The PDK used here is IHP SG13G2 with a modified .lib file: the timing, capacitance and power values were changed, while the .lef, .gds and wire RC files are unchanged. All results below are for the modified .lib, and differ from what the original PDK gives.

$ cat src/rtl/axis_result_packer.sv
// Packs C_ITEM_WIDTH items from an FWFT FIFO into AXI-Stream beats of K items.
// The beat is flagged tlast when it carries the run's final item.

module axis_result_packer_lane #(
  parameter int W = 128
) (
  input  logic         clk,
  input  logic         rst_n,
  input  logic         wr,
  input  logic         clr,
  input  logic [W-1:0] item,
  output logic [W-1:0] q
);
  always_ff @(posedge clk or negedge rst_n) begin
    if (!rst_n)   q <= '0;
    else if (wr)  q <= item;
    else if (clr) q <= '0;
  end
endmodule

module axis_result_packer #(
  parameter int C_AXIS_TDATA_WIDTH = 512,
  parameter int C_ITEM_WIDTH       = 128,
  parameter int C_LEN_WIDTH        = 32
) (
  input  logic                            m_axis_aclk,
  input  logic                            m_axis_aresetn,
  input  logic                            i_start,
  input  logic [C_LEN_WIDTH-1:0]          i_total_items,
  input  logic                            i_item_valid,
  input  logic [C_ITEM_WIDTH-1:0]         i_item,
  output logic                            o_item_deq,
  output logic                            m_axis_tvalid,
  input  logic                            m_axis_tready,
  output logic [C_AXIS_TDATA_WIDTH-1:0]   m_axis_tdata,
  output logic [C_AXIS_TDATA_WIDTH/8-1:0] m_axis_tkeep,
  output logic                            m_axis_tlast,
  output logic                            o_busy,
  output logic                            o_done
);
  localparam int K  = C_AXIS_TDATA_WIDTH / C_ITEM_WIDTH;
  localparam int CW = $clog2(K + 1);
  localparam int KB = C_ITEM_WIDTH / 8;

  typedef enum logic [1:0] {IDLE, RUN, DONE} state_t;
  state_t state;

  logic [C_LEN_WIDTH-1:0]         rem, rem_m;
  logic [CW-1:0]                  pack_cnt, cnt_m;
  logic [K-1:0][C_ITEM_WIDTH-1:0] pack_q, beat_data;
  logic [K-1:0][KB-1:0]           beat_keep;
  logic [K-1:0]                   lane_ins, lane_wr;
  logic out_free, pack_full, deq, ins, xfer, beat_last;

  assign out_free  = !m_axis_tvalid || m_axis_tready;
  assign pack_full = (pack_cnt == CW'(K));
  assign deq       = (state == RUN) && i_item_valid && (rem != '0) && (!pack_full || out_free);
  assign ins       = deq && !pack_full;
  assign rem_m     = rem - C_LEN_WIDTH'(deq);
  assign cnt_m     = pack_cnt + CW'(ins);
  // The incoming item merges into the outgoing beat in the same cycle, so a
  // beat reaches the output register the edge its K-th item is popped.
  assign xfer      = (state == RUN) && out_free &&
                     ((cnt_m == CW'(K)) || ((cnt_m != '0) && (rem_m == '0)));
  // A full pack moving out while a new item pops: that item starts the next beat.
  assign beat_last = pack_full ? (rem == '0) : (rem_m == '0);
  assign o_item_deq = deq;

  for (genvar j = 0; j < K; j++) begin : g_lane
    assign lane_ins[j]  = ins && (pack_cnt == CW'(j));
    assign lane_wr[j]   = (lane_ins[j] && !xfer) || (deq && pack_full && (j == 0));
    assign beat_data[j] = lane_ins[j] ? i_item : pack_q[j];
    assign beat_keep[j] = {KB{CW'(j) < cnt_m}};

    axis_result_packer_lane #(.W(C_ITEM_WIDTH)) u_lane (
      .clk  (m_axis_aclk),
      .rst_n(m_axis_aresetn),
      .wr   (lane_wr[j]),
      .clr  (xfer),
      .item (i_item),
      .q    (pack_q[j])
    );
  end

  always_ff @(posedge m_axis_aclk or negedge m_axis_aresetn) begin
    if (!m_axis_aresetn) begin
      m_axis_tvalid <= 1'b0;
      m_axis_tdata  <= '0;
      m_axis_tkeep  <= '0;
      m_axis_tlast  <= 1'b0;
      pack_cnt      <= '0;
    end else begin
      if (xfer) begin
        m_axis_tvalid <= 1'b1;
        m_axis_tdata  <= beat_data;
        m_axis_tkeep  <= beat_keep;
        m_axis_tlast  <= beat_last;
      end else if (m_axis_tready) begin
        m_axis_tvalid <= 1'b0;
        m_axis_tlast  <= 1'b0;
      end
      if (xfer) pack_cnt <= (deq && pack_full) ? CW'(1) : '0;
      else      pack_cnt <= cnt_m;
    end
  end

  always_ff @(posedge m_axis_aclk or negedge m_axis_aresetn) begin
    if (!m_axis_aresetn) begin
      state  <= IDLE;
      rem    <= '0;
      o_busy <= 1'b0;
      o_done <= 1'b0;
    end else begin
      case (state)
        IDLE: if (i_start) begin
          rem    <= i_total_items;
          o_busy <= 1'b1;
          if (i_total_items != '0) begin
            state <= RUN;
          end else begin
            state  <= DONE;
            o_done <= 1'b1;
          end
        end
        RUN: begin
          rem <= rem_m;
          if (m_axis_tvalid && m_axis_tready && m_axis_tlast) begin
            state  <= DONE;
            o_done <= 1'b1;
          end
        end
        DONE: begin
          state  <= IDLE;
          o_busy <= 1'b0;
          o_done <= 1'b0;
        end
        default: state <= IDLE;
      endcase
    end
  end
endmodule

$ cat config.mk
export PLATFORM = ihp-sg13g2
export DESIGN_NAME = axis_result_packer
export DESIGN_NICKNAME = d
export VERILOG_FILES = /design/src/rtl/axis_result_packer.sv
export SDC_FILE = /design/constraint.sdc
export NUM_CORES = 2
export LEC_CHECK = 0
export ABC_AREA = 1
export BUFFER_PORTS_ARGS = -buffer_cell sg13g2_buf_2
export CORE_MARGIN = 20
export CORE_UTILIZATION = 55
export DETAILED_ROUTE_END_ITERATION = 10
export GPL_TIMING_DRIVEN = 0
export LIB_FILES = /design/modified/sg13g2_stdcell_typ_1p20V_25C.lib
export PLACE_DENSITY = 0.79
export SYNTH_ARGS = -nofsm -noshare
export SYNTH_HDL_FRONTEND = slang
export SYNTH_HIERARCHICAL = 1
export SYNTH_SLANG_ARGS = --single-unit
$ cat constraint.sdc
create_clock -name m_axis_aclk -period 2.94 [get_ports m_axis_aclk]
set_clock_uncertainty 0.05 [all_clocks]
set_input_delay 0.147 -clock m_axis_aclk [delete_from_list [all_inputs] [get_ports m_axis_aclk]]
set_output_delay 0.147 -clock m_axis_aclk [all_outputs]
set_load 0.01 [all_outputs]
$ cat ihp-sg13g2_excerpts/config.mk
# Some lines of ihp-sg13g2/config.mk
# The design's config.mk overrides what is set with ?=.
export DONT_USE_CELLS += \
sg13g2_lgcp_1 \
sg13g2_sighold \
sg13g2_slgcp_1 \
sg13g2_dfrbp_2
export MIN_ROUTING_LAYER    ?= Metal2
export MAX_ROUTING_LAYER    ?= Metal5
$ cat ihp-sg13g2_excerpts/tech.lef
# Some lines of ihp-sg13g2/lef/sg13g2_tech.lef
LAYER Metal2
  TYPE ROUTING ;
  DIRECTION VERTICAL ;
  PITCH 0.48 ;
  WIDTH 0.20 ;
END Metal2
LAYER Metal3
  TYPE ROUTING ;
  DIRECTION HORIZONTAL ;
  PITCH 0.42 ;
  WIDTH 0.20 ;
END Metal3
LAYER Metal4
  TYPE ROUTING ;
  DIRECTION VERTICAL ;
  PITCH 0.48 ;
  WIDTH 0.20 ;
END Metal4
LAYER Metal5
  TYPE ROUTING ;
  DIRECTION HORIZONTAL ;
  PITCH 0.42 ;
  WIDTH 0.20 ;
END Metal5
# Some lines of ihp-sg13g2/lef/sg13g2_stdcell.lef
SITE CoreSite
  CLASS CORE ;
  SIZE 0.48 BY 3.78 ;
END CoreSite
$ cat ihp-sg13g2_excerpts/setRC.tcl
# Some lines of ihp-sg13g2/setRC.tcl
# kohm/um and pF/um, for estimates until the routed wires are extracted.
set_layer_rc -layer Metal2 -resistance 2.53519E-03 -capacitance 1.69121E-04
set_layer_rc -layer Metal3 -resistance 1.54329E-03 -capacitance 1.82832E-04
set_layer_rc -layer Metal4 -resistance 6.31424E-04 -capacitance 1.66454E-04
set_layer_rc -layer Metal5 -resistance 6.84051E-04 -capacitance 8.57431E-05
set_wire_rc -signal -resistance 2.07259E-03 -capacitance 1.73072E-04
set_wire_rc -clock -resistance 2.48603E-03 -capacitance 1.44812E-04
$ cat ihp-sg13g2_excerpts/modified/cells.lib
/* modified .lib: these are not the original PDK's values */
/* Excerpt of the modified library that the flow read. It holds, for a selection of cell families,
   the type with the most total area after synthesis. It also covers part of the worst setup path
   after synthesis. Some of that path's arcs have their delay table, with only the index points near
   the path's slews and loads. Of an arc's conditions, only those that set its delay on the path are
   kept. The other tables are samples, cut to their first index points. Other cells, attributes and
   tables are omitted. */
/* /design/modified/sg13g2_stdcell_typ_1p20V_25C.lib (modified) */
library (sg13g2_stdcell_typ_1p20V_25C) {
  delay_model : table_lookup;
  capacitive_load_unit (1,pf);
  leakage_power_unit : "1pW";
  time_unit : "1ns";
  voltage_unit : "1V";
  nom_voltage : 1.2;
  power_lut_template (POWER_7x7ds1) {
    variable_1 : input_transition_time;
    variable_2 : total_output_net_capacitance;
  }
  lu_table_template (TIMING_DELAY_7x7ds1) {
    variable_1 : input_net_transition;
    variable_2 : total_output_net_capacitance;
  }
  power_lut_template (passive_POWER_7x1ds1) {
    variable_1 : input_transition_time;
  }
  cell (sg13g2_a21o_1) {
    area : 12.7008;
    cell_leakage_power : 91.8117;
    pin (X) {
      direction : "output";
      function : "((A1*A2)+B1)";
      timing () {
        related_pin : "A1";
        timing_sense : positive_unate;
        timing_type : combinational;
        cell_rise (TIMING_DELAY_7x7ds1) {
          index_1 ("0.0186, 0.0966, 0.174");
          index_2 ("0.001, 0.0234, 0.039");
          values ( \
            "0.0702688, 0.13177, 0.170062", \
            "0.101479, 0.163089, 0.201362", \
            "0.123598, 0.186185, 0.224488" \
          );
        }
      }
    }
    pin (A1) {
      direction : "input";
      capacitance : 0.00285346;
    }
    pin (A2) {
      direction : "input";
      capacitance : 0.00294771;
    }
    pin (B1) {
      direction : "input";
      capacitance : 0.00276321;
    }
  }
  cell (sg13g2_and4_1) {
    area : 14.5152;
    cell_leakage_power : 89.6263;
    pin (X) {
      direction : "output";
      function : "(A*B*C*D)";
      timing () {
        related_pin : "B";
        timing_sense : positive_unate;
        timing_type : combinational;
        cell_rise (TIMING_DELAY_7x7ds1) {
          index_1 ("0.0186, 0.0966");
          index_2 ("0.001, 0.0234");
          values ( \
            "0.0803773, 0.132802", \
            "0.098939, 0.151543" \
          );
        }
      }
    }
    pin (A) {
      direction : "input";
      capacitance : 0.00329398;
    }
    pin (B) {
      direction : "input";
      capacitance : 0.00346915;
    }
    pin (C) {
      direction : "input";
      capacitance : 0.00346275;
    }
    pin (D) {
      direction : "input";
      capacitance : 0.00347382;
    }
  }
  cell (sg13g2_buf_1) {
    area : 7.2576;
    cell_leakage_power : 51.849;
    pin (X) {
      direction : "output";
      function : "A";
    }
    pin (A) {
      direction : "input";
      capacitance : 0.00307821;
    }
  }
  cell (sg13g2_buf_2) {
    area : 9.072;
    pin (X) {
      direction : "output";
      function : "A";
      timing () {
        related_pin : "A";
        timing_sense : positive_unate;
        timing_type : combinational;
        cell_rise (TIMING_DELAY_7x7ds1) {
          index_1 ("0.0186, 0.0966");
          index_2 ("0.001, 0.0468");
          values ( \
            "0.0403692, 0.0908654", \
            "0.067326, 0.118601" \
          );
        }
      }
    }
    pin (A) {
      direction : "input";
      capacitance : 0.00356219;
    }
  }
  cell (sg13g2_dfrbpq_1) {
    area : 48.9888;
    cell_leakage_power : 367.572;
    pin (Q) {
      direction : "output";
      function : "IQ";
      timing () {
        related_pin : "CLK";
        timing_sense : non_unate;
        timing_type : rising_edge;
        cell_fall (TIMING_DELAY_7x7ds1) {
          index_1 ("0.0186, 0.0966, 0.174");
          index_2 ("0.001, 0.0234");
          values ( \
            "0.0848568, 0.115015", \
            "0.105542, 0.135769", \
            "0.119447, 0.149659" \
          );
        }
      }
    }
    pin (CLK) {
      direction : "input";
      capacitance : 0.00276968;
      internal_power () {
        rise_power (passive_POWER_7x1ds1) {
          index_1 ("0.0186, 0.0966, 0.174");
          values ( \
            "0.0144713, 0.0139653, 0.0139998" \
          );
        }
      }
    }
    pin (D) {
      direction : "input";
      capacitance : 0.00141962;
    }
    pin (RESET_B) {
      direction : "input";
      capacitance : 0.00508666;
    }
    ff (IQ,IQN) {
      clear : "RESET_B'";
      clocked_on : "CLK";
      next_state : "D";
    }
  }
  cell (sg13g2_inv_1) {
    area : 5.4432;
    cell_leakage_power : 28.9815;
    pin (Y) {
      direction : "output";
      function : "!(A)";
      timing () {
        related_pin : "A";
        timing_sense : negative_unate;
        timing_type : combinational;
        cell_rise (TIMING_DELAY_7x7ds1) {
          index_1 ("0.0186, 0.0966");
          index_2 ("0.001, 0.0234, 0.039");
          values ( \
            "0.0106936, 0.0441464, 0.0666312", \
            "0.0207134, 0.0662371, 0.0896178" \
          );
        }
      }
    }
    pin (A) {
      direction : "input";
      capacitance : 0.00309685;
    }
  }
  cell (sg13g2_nand2_1) {
    area : 7.2576;
    pin (Y) {
      direction : "output";
      function : "!(A*B)";
      timing () {
        related_pin : "A";
        timing_sense : negative_unate;
        timing_type : combinational;
        cell_fall (TIMING_DELAY_7x7ds1) {
          index_1 ("0.0186, 0.0966, 0.174");
          index_2 ("0.001, 0.0234");
          values ( \
            "0.0277374, 0.114211", \
            "0.0486967, 0.152351", \
            "0.0605109, 0.185102" \
          );
        }
      }
    }
    pin (A) {
      direction : "input";
      capacitance : 0.00369399;
    }
    pin (B) {
      direction : "input";
      capacitance : 0.00381199;
    }
  }
  cell (sg13g2_nand2b_1) {
    area : 9.072;
    cell_leakage_power : 54.0196;
    pin (Y) {
      direction : "output";
      function : "!(!A_N*B)";
      internal_power () {
        related_pin : "B";
        rise_power (POWER_7x7ds1) {
          index_1 ("0.0186, 0.0966, 0.174");
          index_2 ("0.001, 0.0234, 0.039");
          values ( \
            "0.00275006, 0.00295616, 0.0029209", \
            "0.00255532, 0.00277861, 0.00281113", \
            "0.00273083, 0.00269739, 0.00274666" \
          );
        }
      }
    }
    pin (A_N) {
      direction : "input";
      capacitance : 0.00286999;
    }
    pin (B) {
      direction : "input";
      capacitance : 0.00387247;
    }
  }
  cell (sg13g2_nor2_1) {
    area : 7.2576;
    cell_leakage_power : 58.8757;
    pin (Y) {
      direction : "output";
      function : "!(A+B)";
    }
    pin (A) {
      direction : "input";
      capacitance : 0.00422655;
    }
    pin (B) {
      direction : "input";
      capacitance : 0.00405749;
    }
  }
  cell (sg13g2_nor2b_2) {
    area : 12.7008;
    pin (Y) {
      direction : "output";
      function : "!(A+!B_N)";
      timing () {
        related_pin : "A";
        timing_sense : negative_unate;
        timing_type : combinational;
        cell_rise (TIMING_DELAY_7x7ds1) {
          index_1 ("0.0186, 0.0966, 0.174");
          index_2 ("0.001, 0.0468");
          values ( \
            "0.0273425, 0.148557", \
            "0.0456617, 0.179996", \
            "0.0549158, 0.209882" \
          );
        }
      }
    }
    pin (A) {
      direction : "input";
      capacitance : 0.00788359;
    }
    pin (B_N) {
      direction : "input";
      capacitance : 0.00372585;
    }
  }
  cell (sg13g2_o21ai_1) {
    area : 9.072;
    cell_leakage_power : 82.316;
    pin (Y) {
      direction : "output";
      function : "!((A1+A2)*B1)";
      timing () {
        related_pin : "B1";
        timing_sense : negative_unate;
        timing_type : combinational;
        when : "(!A1 * A2)";
        cell_fall (TIMING_DELAY_7x7ds1) {
          index_1 ("0.0186, 0.0966");
          index_2 ("0.001, 0.0234, 0.039");
          values ( \
            "0.0164876, 0.0677273, 0.10243", \
            "0.0277121, 0.0890487, 0.124273" \
          );
        }
      }
      internal_power () {
        related_pin : "B1";
        rise_power (POWER_7x7ds1) {
          index_1 ("0.0186, 0.0966");
          index_2 ("0.001, 0.0234, 0.039");
          values ( \
            "0.00184697, 0.00240706, 0.00239875", \
            "0.00167971, 0.00214965, 0.00219215" \
          );
        }
      }
    }
    pin (A1) {
      direction : "input";
      capacitance : 0.00354013;
    }
    pin (A2) {
      direction : "input";
      capacitance : 0.00350763;
    }
    pin (B1) {
      direction : "input";
      capacitance : 0.00337011;
    }
  }
  cell (sg13g2_xnor2_1) {
    area : 14.5152;
    cell_leakage_power : 83.7498;
    pin (Y) {
      direction : "output";
      function : "!(A^B)";
      timing () {
        related_pin : "B";
        timing_sense : non_unate;
        timing_type : combinational;
        cell_rise (TIMING_DELAY_7x7ds1) {
          index_1 ("0.0186, 0.0966, 0.174");
          index_2 ("0.001, 0.0234");
          values ( \
            "0.0292268, 0.11173", \
            "0.0467722, 0.134058", \
            "0.057776, 0.155308" \
          );
        }
      }
    }
    pin (A) {
      direction : "input";
      capacitance : 0.0075332;
    }
    pin (B) {
      direction : "input";
      capacitance : 0.00681834;
    }
  }
}
Results with the modified .lib:
# == Word level (Yosys, flattened, before mapping) ==
# Cells that the tools add are included.
# Widths: inputs -> output; s select.
# classes
n_addsub,2
magnitude_cmp,4
eq_ne,10
mux,27
n_reduce_logical,44
# op_table
cell,n
$mux 128,9
$logic_not 32->1,2
$pmux 32 s2,1
$reduce_bool 32->1,2
$mux 32,1
$sub 32x1->32,1
$logic_and 1x1->1,18
$reduce_bool 2->1,7
$mux 1,9
$eq 3x2->1 const B,2
$eq 3x3->1 const B,2
$lt 1x3->1 const A,2
$lt 2x3->1 const A,2
$mux 2,3
$reduce_and 2->1,3
$reduce_bool 3->1,2
$logic_or 1x1->1,4
$ne 2x2->1 const B,2
$pmux 2 s2,1
$reduce_and 4->1,1
$add 3x1->3,1
$eq 3x1->1 const B,1
$logic_not 1->1,3
$logic_not 3->1,1
other kinds (7),7
# totals
ff_bits,1114
in_bits,165
output_inout_bits,581
word_cells,100

# == Longest topological paths before layout ==
# logic_depth
word_depth,14
mapped_depth,33
ltp_nobuf,27

# == Modules after synthesis ==
# The synthesis kept the hierarchy.
# modules_own_cells
mod,instances,cells_per_inst,area_per_inst_um2,seq_area_each_um2
axis_result_packer,1,3305,52374.5,27286.8
axis_result_packer_lane,4,543,9335.1,6270.6

# == Worst setup path after synthesis ==
# Ideal clock, no wire load.
# synth_path
path_kind,register -> register
start,register state[1]
end,register g_lane[0].u_lane.q[105]
setup_time_ps,65
arrival_time_ps,2180
t_required_ps,2825
slack_ps,645
path_stages_with_launch,30
path_buffers,8
synth_period_minus_slack_ps,2295
cell_sequence,dfrbpq_1 buf_4 nor2_2 nand2_2 o21ai_1 nand2_1 inv_1 o21ai_1 buf_4 nor2b_2 and4_1 and4_1 and4_1 and4_2 and4_1 buf_2 and4_1 and4_1 xnor2_1 o21ai_1 inv_1 buf_4 buf_4 buf_2 o21ai_1 o21ai_1 buf_4 buf_1 nand2_1 o21ai_1
# synth_via
elab_chain_cells,14
elab_cells_between_ends,21
classes_between,add/sub (2); eq/ne (2); mux (1); reduce/logical (16)
# synth_lines
item,line_no,rtl
from (decl),46,state_t state;
from (signal assigned),109,state <= IDLE;
from (signal assigned),119,state <= RUN;
from (signal assigned),121,state <= DONE;
$eq 2x1->1 *,"57, 63",
"parallel branches: the longest is 11 deep, another holds $sub 32x1->32",n/a,
$logic_or 1x1->1 *,71,assign lane_wr[j] = (lane_ins[j] && !xfer) || (deq && pack_full && (j == 0));
named net lane_wr[0],52,"logic [K-1:0] lane_ins, lane_wr;"
$mux 128 or $reduce_bool 2->1 (tied branches),n/a,
to (signal assigned),16,else if (wr) q <= item;
to (decl),12,output logic [W-1:0] q
# Mark *: on every way through the listed nets, which the timed path passes.
# A chain may end at the register's enable or synchronous reset.

# == Final worst setup path ==
# layout_path
start,input m_axis_tready
end,register g_lane[2].u_lane.q[107]
# layout_via
elab_chain_cells,12
elab_cells_between_ends,18
classes_between,add/sub (2); eq/ne (1); mux (1); reduce/logical (14)
# layout_lines
item,line_no,rtl
from (decl),34,"input logic m_axis_tready,"
$logic_or 1x1->1 *,55,assign out_free = !m_axis_tvalid || m_axis_tready;
"parallel branches: the longest is 7 deep, another holds $sub 32x1->32",n/a,
$logic_and 1x1->1 *,63,assign xfer = (state == RUN) && out_free &&
named net xfer,53,"logic out_free, pack_full, deq, ins, xfer, beat_last;"
$logic_not 1->1,71,
$logic_and 1x1->1,71,
$mux 128 or $reduce_bool 2->1 (tied branches),n/a,
to (signal assigned),16,
to (decl),12,
# Marked as above.

# == Use of the excerpt's cells after synthesis ==
# synth_cell_usage
lib_cell,n,area_um2
dfrbpq_1,1069,52369.0
o21ai_1,2137,19386.9
nand2b_1,520,4717.4
nand2_1,547,3969.9
inv_1,582,3167.9
buf_1,296,2148.2
buf_2,97,880.0
xnor2_1,25,362.9
a21o_1,26,330.2
nor2_1,25,181.4
and4_1,9,130.6
nor2b_2,1,12.7
types not in the excerpt (15),143,2057.5
all cells,5477,89714.8

# == Cell delays on the worst setup path before layout ==
# Ideal clock, no wire load.
# synth_launch
path_kind,register -> register
launch_clk_at_ns,0.0000
# synth_arcs
lib_cell,pins,edge_in_out,input_transition_ns,fanout,load_pF,cell_delay_ns,t_out_ns
dfrbpq_1,CLK->Q,rise->fall,0.0000,1,0.0048,0.0851,0.0851
buf_4,A->X,fall->fall,0.0140,6,0.0266,0.0562,0.1412
nor2_2,A->Y,fall->rise,0.0251,5,0.0212,0.0909,0.2321
nand2_2,B->Y,rise->fall,0.0936,2,0.0063,0.0639,0.2960
o21ai_1,B1->Y,fall->rise,0.0359,1,0.0038,0.0224,0.3185
nand2_1,A->Y,rise->fall,0.0406,1,0.0030,0.0420,0.3604
inv_1,A->Y,fall->rise,0.0314,1,0.0035,0.0162,0.3767
o21ai_1,B1->Y,rise->fall,0.0130,1,0.0048,0.0243,0.4010
buf_4,A->X,fall->fall,0.0276,7,0.0349,0.0650,0.4660
nor2b_2,A->Y,fall->rise,0.0297,5,0.0211,0.0841,0.5500
and4_1,B->X,rise->rise,0.0933,3,0.0139,0.1284,0.6785
and4_1,B->X,rise->rise,0.0508,3,0.0139,0.1183,0.7968
[... 6 more ...],n/a,n/a,n/a,n/a,n/a,n/a,n/a
xnor2_1,B->Y,rise->rise,0.0517,3,0.0111,0.0748,1.4971
o21ai_1,A2->Y,rise->fall,0.0769,2,0.0101,0.0532,1.5503
inv_1,A->Y,fall->rise,0.0430,1,0.0052,0.0209,1.5712
buf_4,A->X,rise->rise,0.0178,5,0.0328,0.0694,1.6406
buf_4,A->X,rise->rise,0.0355,10,0.0369,0.0787,1.7193
buf_2,A->X,rise->rise,0.0386,10,0.0370,0.0872,1.8065
o21ai_1,A2->Y,rise->fall,0.0615,1,0.0033,0.0337,1.8401
o21ai_1,B1->Y,fall->rise,0.0266,3,0.0136,0.0398,1.8799
buf_4,A->X,rise->rise,0.0914,10,0.0364,0.1002,1.9801
buf_1,A->X,rise->rise,0.0396,10,0.0375,0.1179,2.0980
nand2_1,A->Y,rise->fall,0.1155,1,0.0033,0.0626,2.1606
o21ai_1,B1->Y,fall->rise,0.0450,1,0.0014,0.0193,2.1799
# synth_path_end
arrival_time_ns,2.1799
t_required_ns,2.8249
slack_ns,0.6449

Results with the modified .lib:
==> results.tsv <==
stage	metric	value	unit
routing	wire length on Metal3	118000	um
synthesis	XOR/XNOR Fraction of Synth Area	0.421	%
global_route	first-pass GRT wire length	378000	um
setup_path	Critical Path Start	m_axis_tready	
clocking	CTS max path bufs	4	
synthesis	syn_nets	5642	
synthesis	Yosys cell types	27	
routing	Metal2 wire length	126000	um
final_layout	register area	52400	um2
run_status	failing checks	max-fanout violations	
clocking	H-tree depth	5	
setup_path	CP arrival	3.11	ns
final_layout	# nets final	7390	
sta	Final WS setup	0.0237	ns
sta	Worst-Margin Slew	0.434	ns
setup_path	Slowest cell on crit path	dlygate4sd3_1	
die	Die Y	444	um
synthesis	Compound-Gate Fraction of Synth Area	22.1	%
routing	ANT nets after route	0	
synthesis	largest family of logic cells by synthesized area	compound AO/OA/AOI/OAI gates	
sta	final setup vio count	0	
global_route	Global Route Usage Sum	16.8	%
final_layout	P&R area growth vs syn	26.5	%
sta	final worst path period share	99.2	%
global_route	grt ovf	0	
setup_path	r2r startpoint	state[0]	
placed_design	DPL Wire Length	204000	um
sta	total negative slack	0	ns
global_route	largest net degree at the start of global routing	17	
synthesis	Ys Warns	7	
synthesis	area leader, netlist	dfrbpq_1	
die	Std-Cell Rows	106	
routing	vias per cell	6.70	
routing	WL/cell	37.0	um
die	I/O pin count	746	
synthesis	multiplexer area fraction after synthesis	0	%
clocking	CTS Root Cell	buf_16	
sta	max-slew violations	0	
placed_design	placed cell count	6832	
clocking	clock network latency to the later pin of the worst-skew pair	0.32	ns
final_layout	fin util	70.2	%
synthesis	Synth area leaders	dfrbpq_1 (58%), o21ai_1 (22%), nand2b_1 (5.3%), nand2_1 (4.4%), inv_1 (3.5%)	
routing	final wirelength	267000	um
synthesis	Cell Area, Synth	89700	um2
pwr	Power, Total	77.4	mW
routing	# DRC	0	
placed_design	dpl ws	-1.00	ns
setup_path	worst setup path category	in2reg	
clocking	total CTS buffers	183	
synthesis	number of cells produced by synthesis	5477	
final_layout	Multi-input gate area	29700	um2
setup_path	Worst path max stage delay	0.26	ns
clocking	clock sinks	1069	
synthesis	syn_area_per_cell	16.4	um2
pwr	total power per unit cell area	682	nW/um2
die	# Taps	0	
placed_design	RePlAce Congestion	0.580	
min_path	hold crit path type	reg2reg	
flow_run	Max Cap Viol	0	
synthesis	Main synth FF type	dfrbpq_1	
min_path	Hold Crit Start	m_axis_tdata[244]	
synthesis	Synth Register Bits	1069	
sta	Hold Vio Cnt, Final	0	
setup_path	Crit Path Max Fanout	8	
synthesis	top cell type's share of synthesized area	58.4	%
clocking	Worst-path clk slew	0.02	ns
global_route	via count of the first global-routing pass	46051	
setup_path	startpoint types	primary input	
sta	relative slew slack	82.7	%
die	Starting Density	55.5	%
sta	RSZ-0062 raised after global routing	true	
clocking	CTS tree	done	
die	die width	444	um
setup_path	Worst EP required	3.14	ns
routing	DR iter-0 viols	4484	
pwr	Leak	2380	nW
final_layout	share of layout cells above drive strength 1	17.3	%
sta	max-fanout violation count	2	
pwr	worst IR drop on VDD	0.0160	V
sta	f_max	343	MHz
synthesis	Seq/Total Area, Yosys	58.4	%
sta	minimum clock period	2.92	ns
run_status	status	finished with violations	
die	Die ar.	197000	um2
routing	1st-pass router iterations	5	
final_layout	Layout fillers	7068	
placed_design	Buffers on Ports	745	
setup_path	most frequent CP cell	o21ai_1	
routing	Vias	48444	
synthesis	Simple-Gate Fraction of Synth Area	10.6	%
setup_path	Setup crit end kind	flop	
die	core box area	162000	um2
global_route	initial antenna violation count	5	
final_layout	Post-Layout Cell Count	7231	
routing	Metal4 WL	22900	um
==> layer usage <==
layer   track usage [%]  up-vias  part of all wire [%]
Metal3             26.4     2669                    44
Metal2             40.5    23281                    47
Metal4             1.76       49                   8.6
Metal1                -    22445                     -
Metal5           0.0413        -                  0.19
==> final timing paths <==
check | to | depth (start not counted) | slack [ns]
max in group asynchronous | g_lane[1].u_lane/q[95] | 7 | 1.71
min in group asynchronous | m_axis_tdata[455] | 4 | 0.36
min | m_axis_tdata[244] | 2 | 0.10
max | g_lane[2].u_lane/q[107] | 36 | 0.02
max reg2reg | g_lane[2].u_lane/q[107] | 35 | 0.07
min reg2reg | m_axis_tdata[244] | 2 | 0.10
==> cells in the final DEF (no fill, tap or decap), types with 10 or more instances in the layout <==
cell / n
a21o_1: 26
a21oi_1: 10
buf_1: 852
buf_16: 198
buf_2: 888
buf_4: 83
buf_8: 46
dfrbpq_1: 1065
dlygate4sd3_1: 165
inv_1: 572
inv_2: 10
nand2_1: 537
nand2_2: 13
nand2b_1: 519
nor2_1: 21
o21ai_1: 2137
xnor2_1: 25
==> Yosys cell counts, drive strengths merged (2+ instances only) <==
cell	n
and2	8
a21o	26
nand4	4
nand2	550
buf	480
nand3	9
a21oi	10
o21ai	2137
nor2b	2
dfrbpq	1069
nor2	26
inv	582
nor4	9
xnor2	25
nand2b	520
and4	10
nor3	7
==> power breakdown <==
group | internal, mW | total [mW] | switching (mW)
combinational | 8.30 | 24.8 | 16.5
sequential | 37.2 | 39.8 | 2.51
clock | 7.60 | 12.8 | 5.20
total | 53.1 | 77.4 | 24.3
==> kinds of logic (layout without fill, tap and decap cells) <==
family                    after synthesis  count (layout)
buffers and inverters                1062            2815
xor gates and xnor gates               26              26
DFF                                  1069            1069
and+or+nand+nor                      1147            1147
AOI/OAI and AO/OA                    2173            2173
other                                   0               1
==> state kept, by name, indices dropped and copies added (netlist names) <==
signal / flops
pack_cnt: 3
m_axis_tvalid: 1
m_axis_tlast: 1
o_done: 1
rem: 32
m_axis_tdata: 512
o_busy: 1
g_lane.u_lane/q: 512
state: 2
m_axis_tkeep: 4
==> timing repair <==
item,in CTS,in global routing
resized for setup,96,102
setup endpoints to repair,905,783
setup buffers,10,37
pin swaps,11,18
hold buffers,165,0
endpoints found under the hold margin,1059,0
==> through the flow <==
step | hold WS [ns] | instance area, um2
2_1_floorplan | 0.0962 | 89700
3_3_place_gp | 0.0977 | 96500
3_5_place_dp | 0.0993 | 101000
4_1_cts | 0.102 | 113000
5_1_grt | 0.105 | 113000
6_report | 0.101 | 113000
==> final cells by class <==
class                      count  area share (%)
sequential                  1069            46.1
multi-input combinational   3346            26.2
timing repair buffer        1567            13.1
clock buffer                 189            7.55
buffer                       476            4.20
inverter                     582            2.81
clock inverter                 1         0.00639
antenna                        1         0.00480
==> critical path, delay by kind of cell <==
family,cells,cell delay [ns]
xor gates and xnor gates,1,0.08
and+or+nand+nor,14,1.32
buffers and inverters,17,1.33
AOI/OAI and AO/OA,4,0.20
No activity file was read; power rests on OpenSTA's default activity.
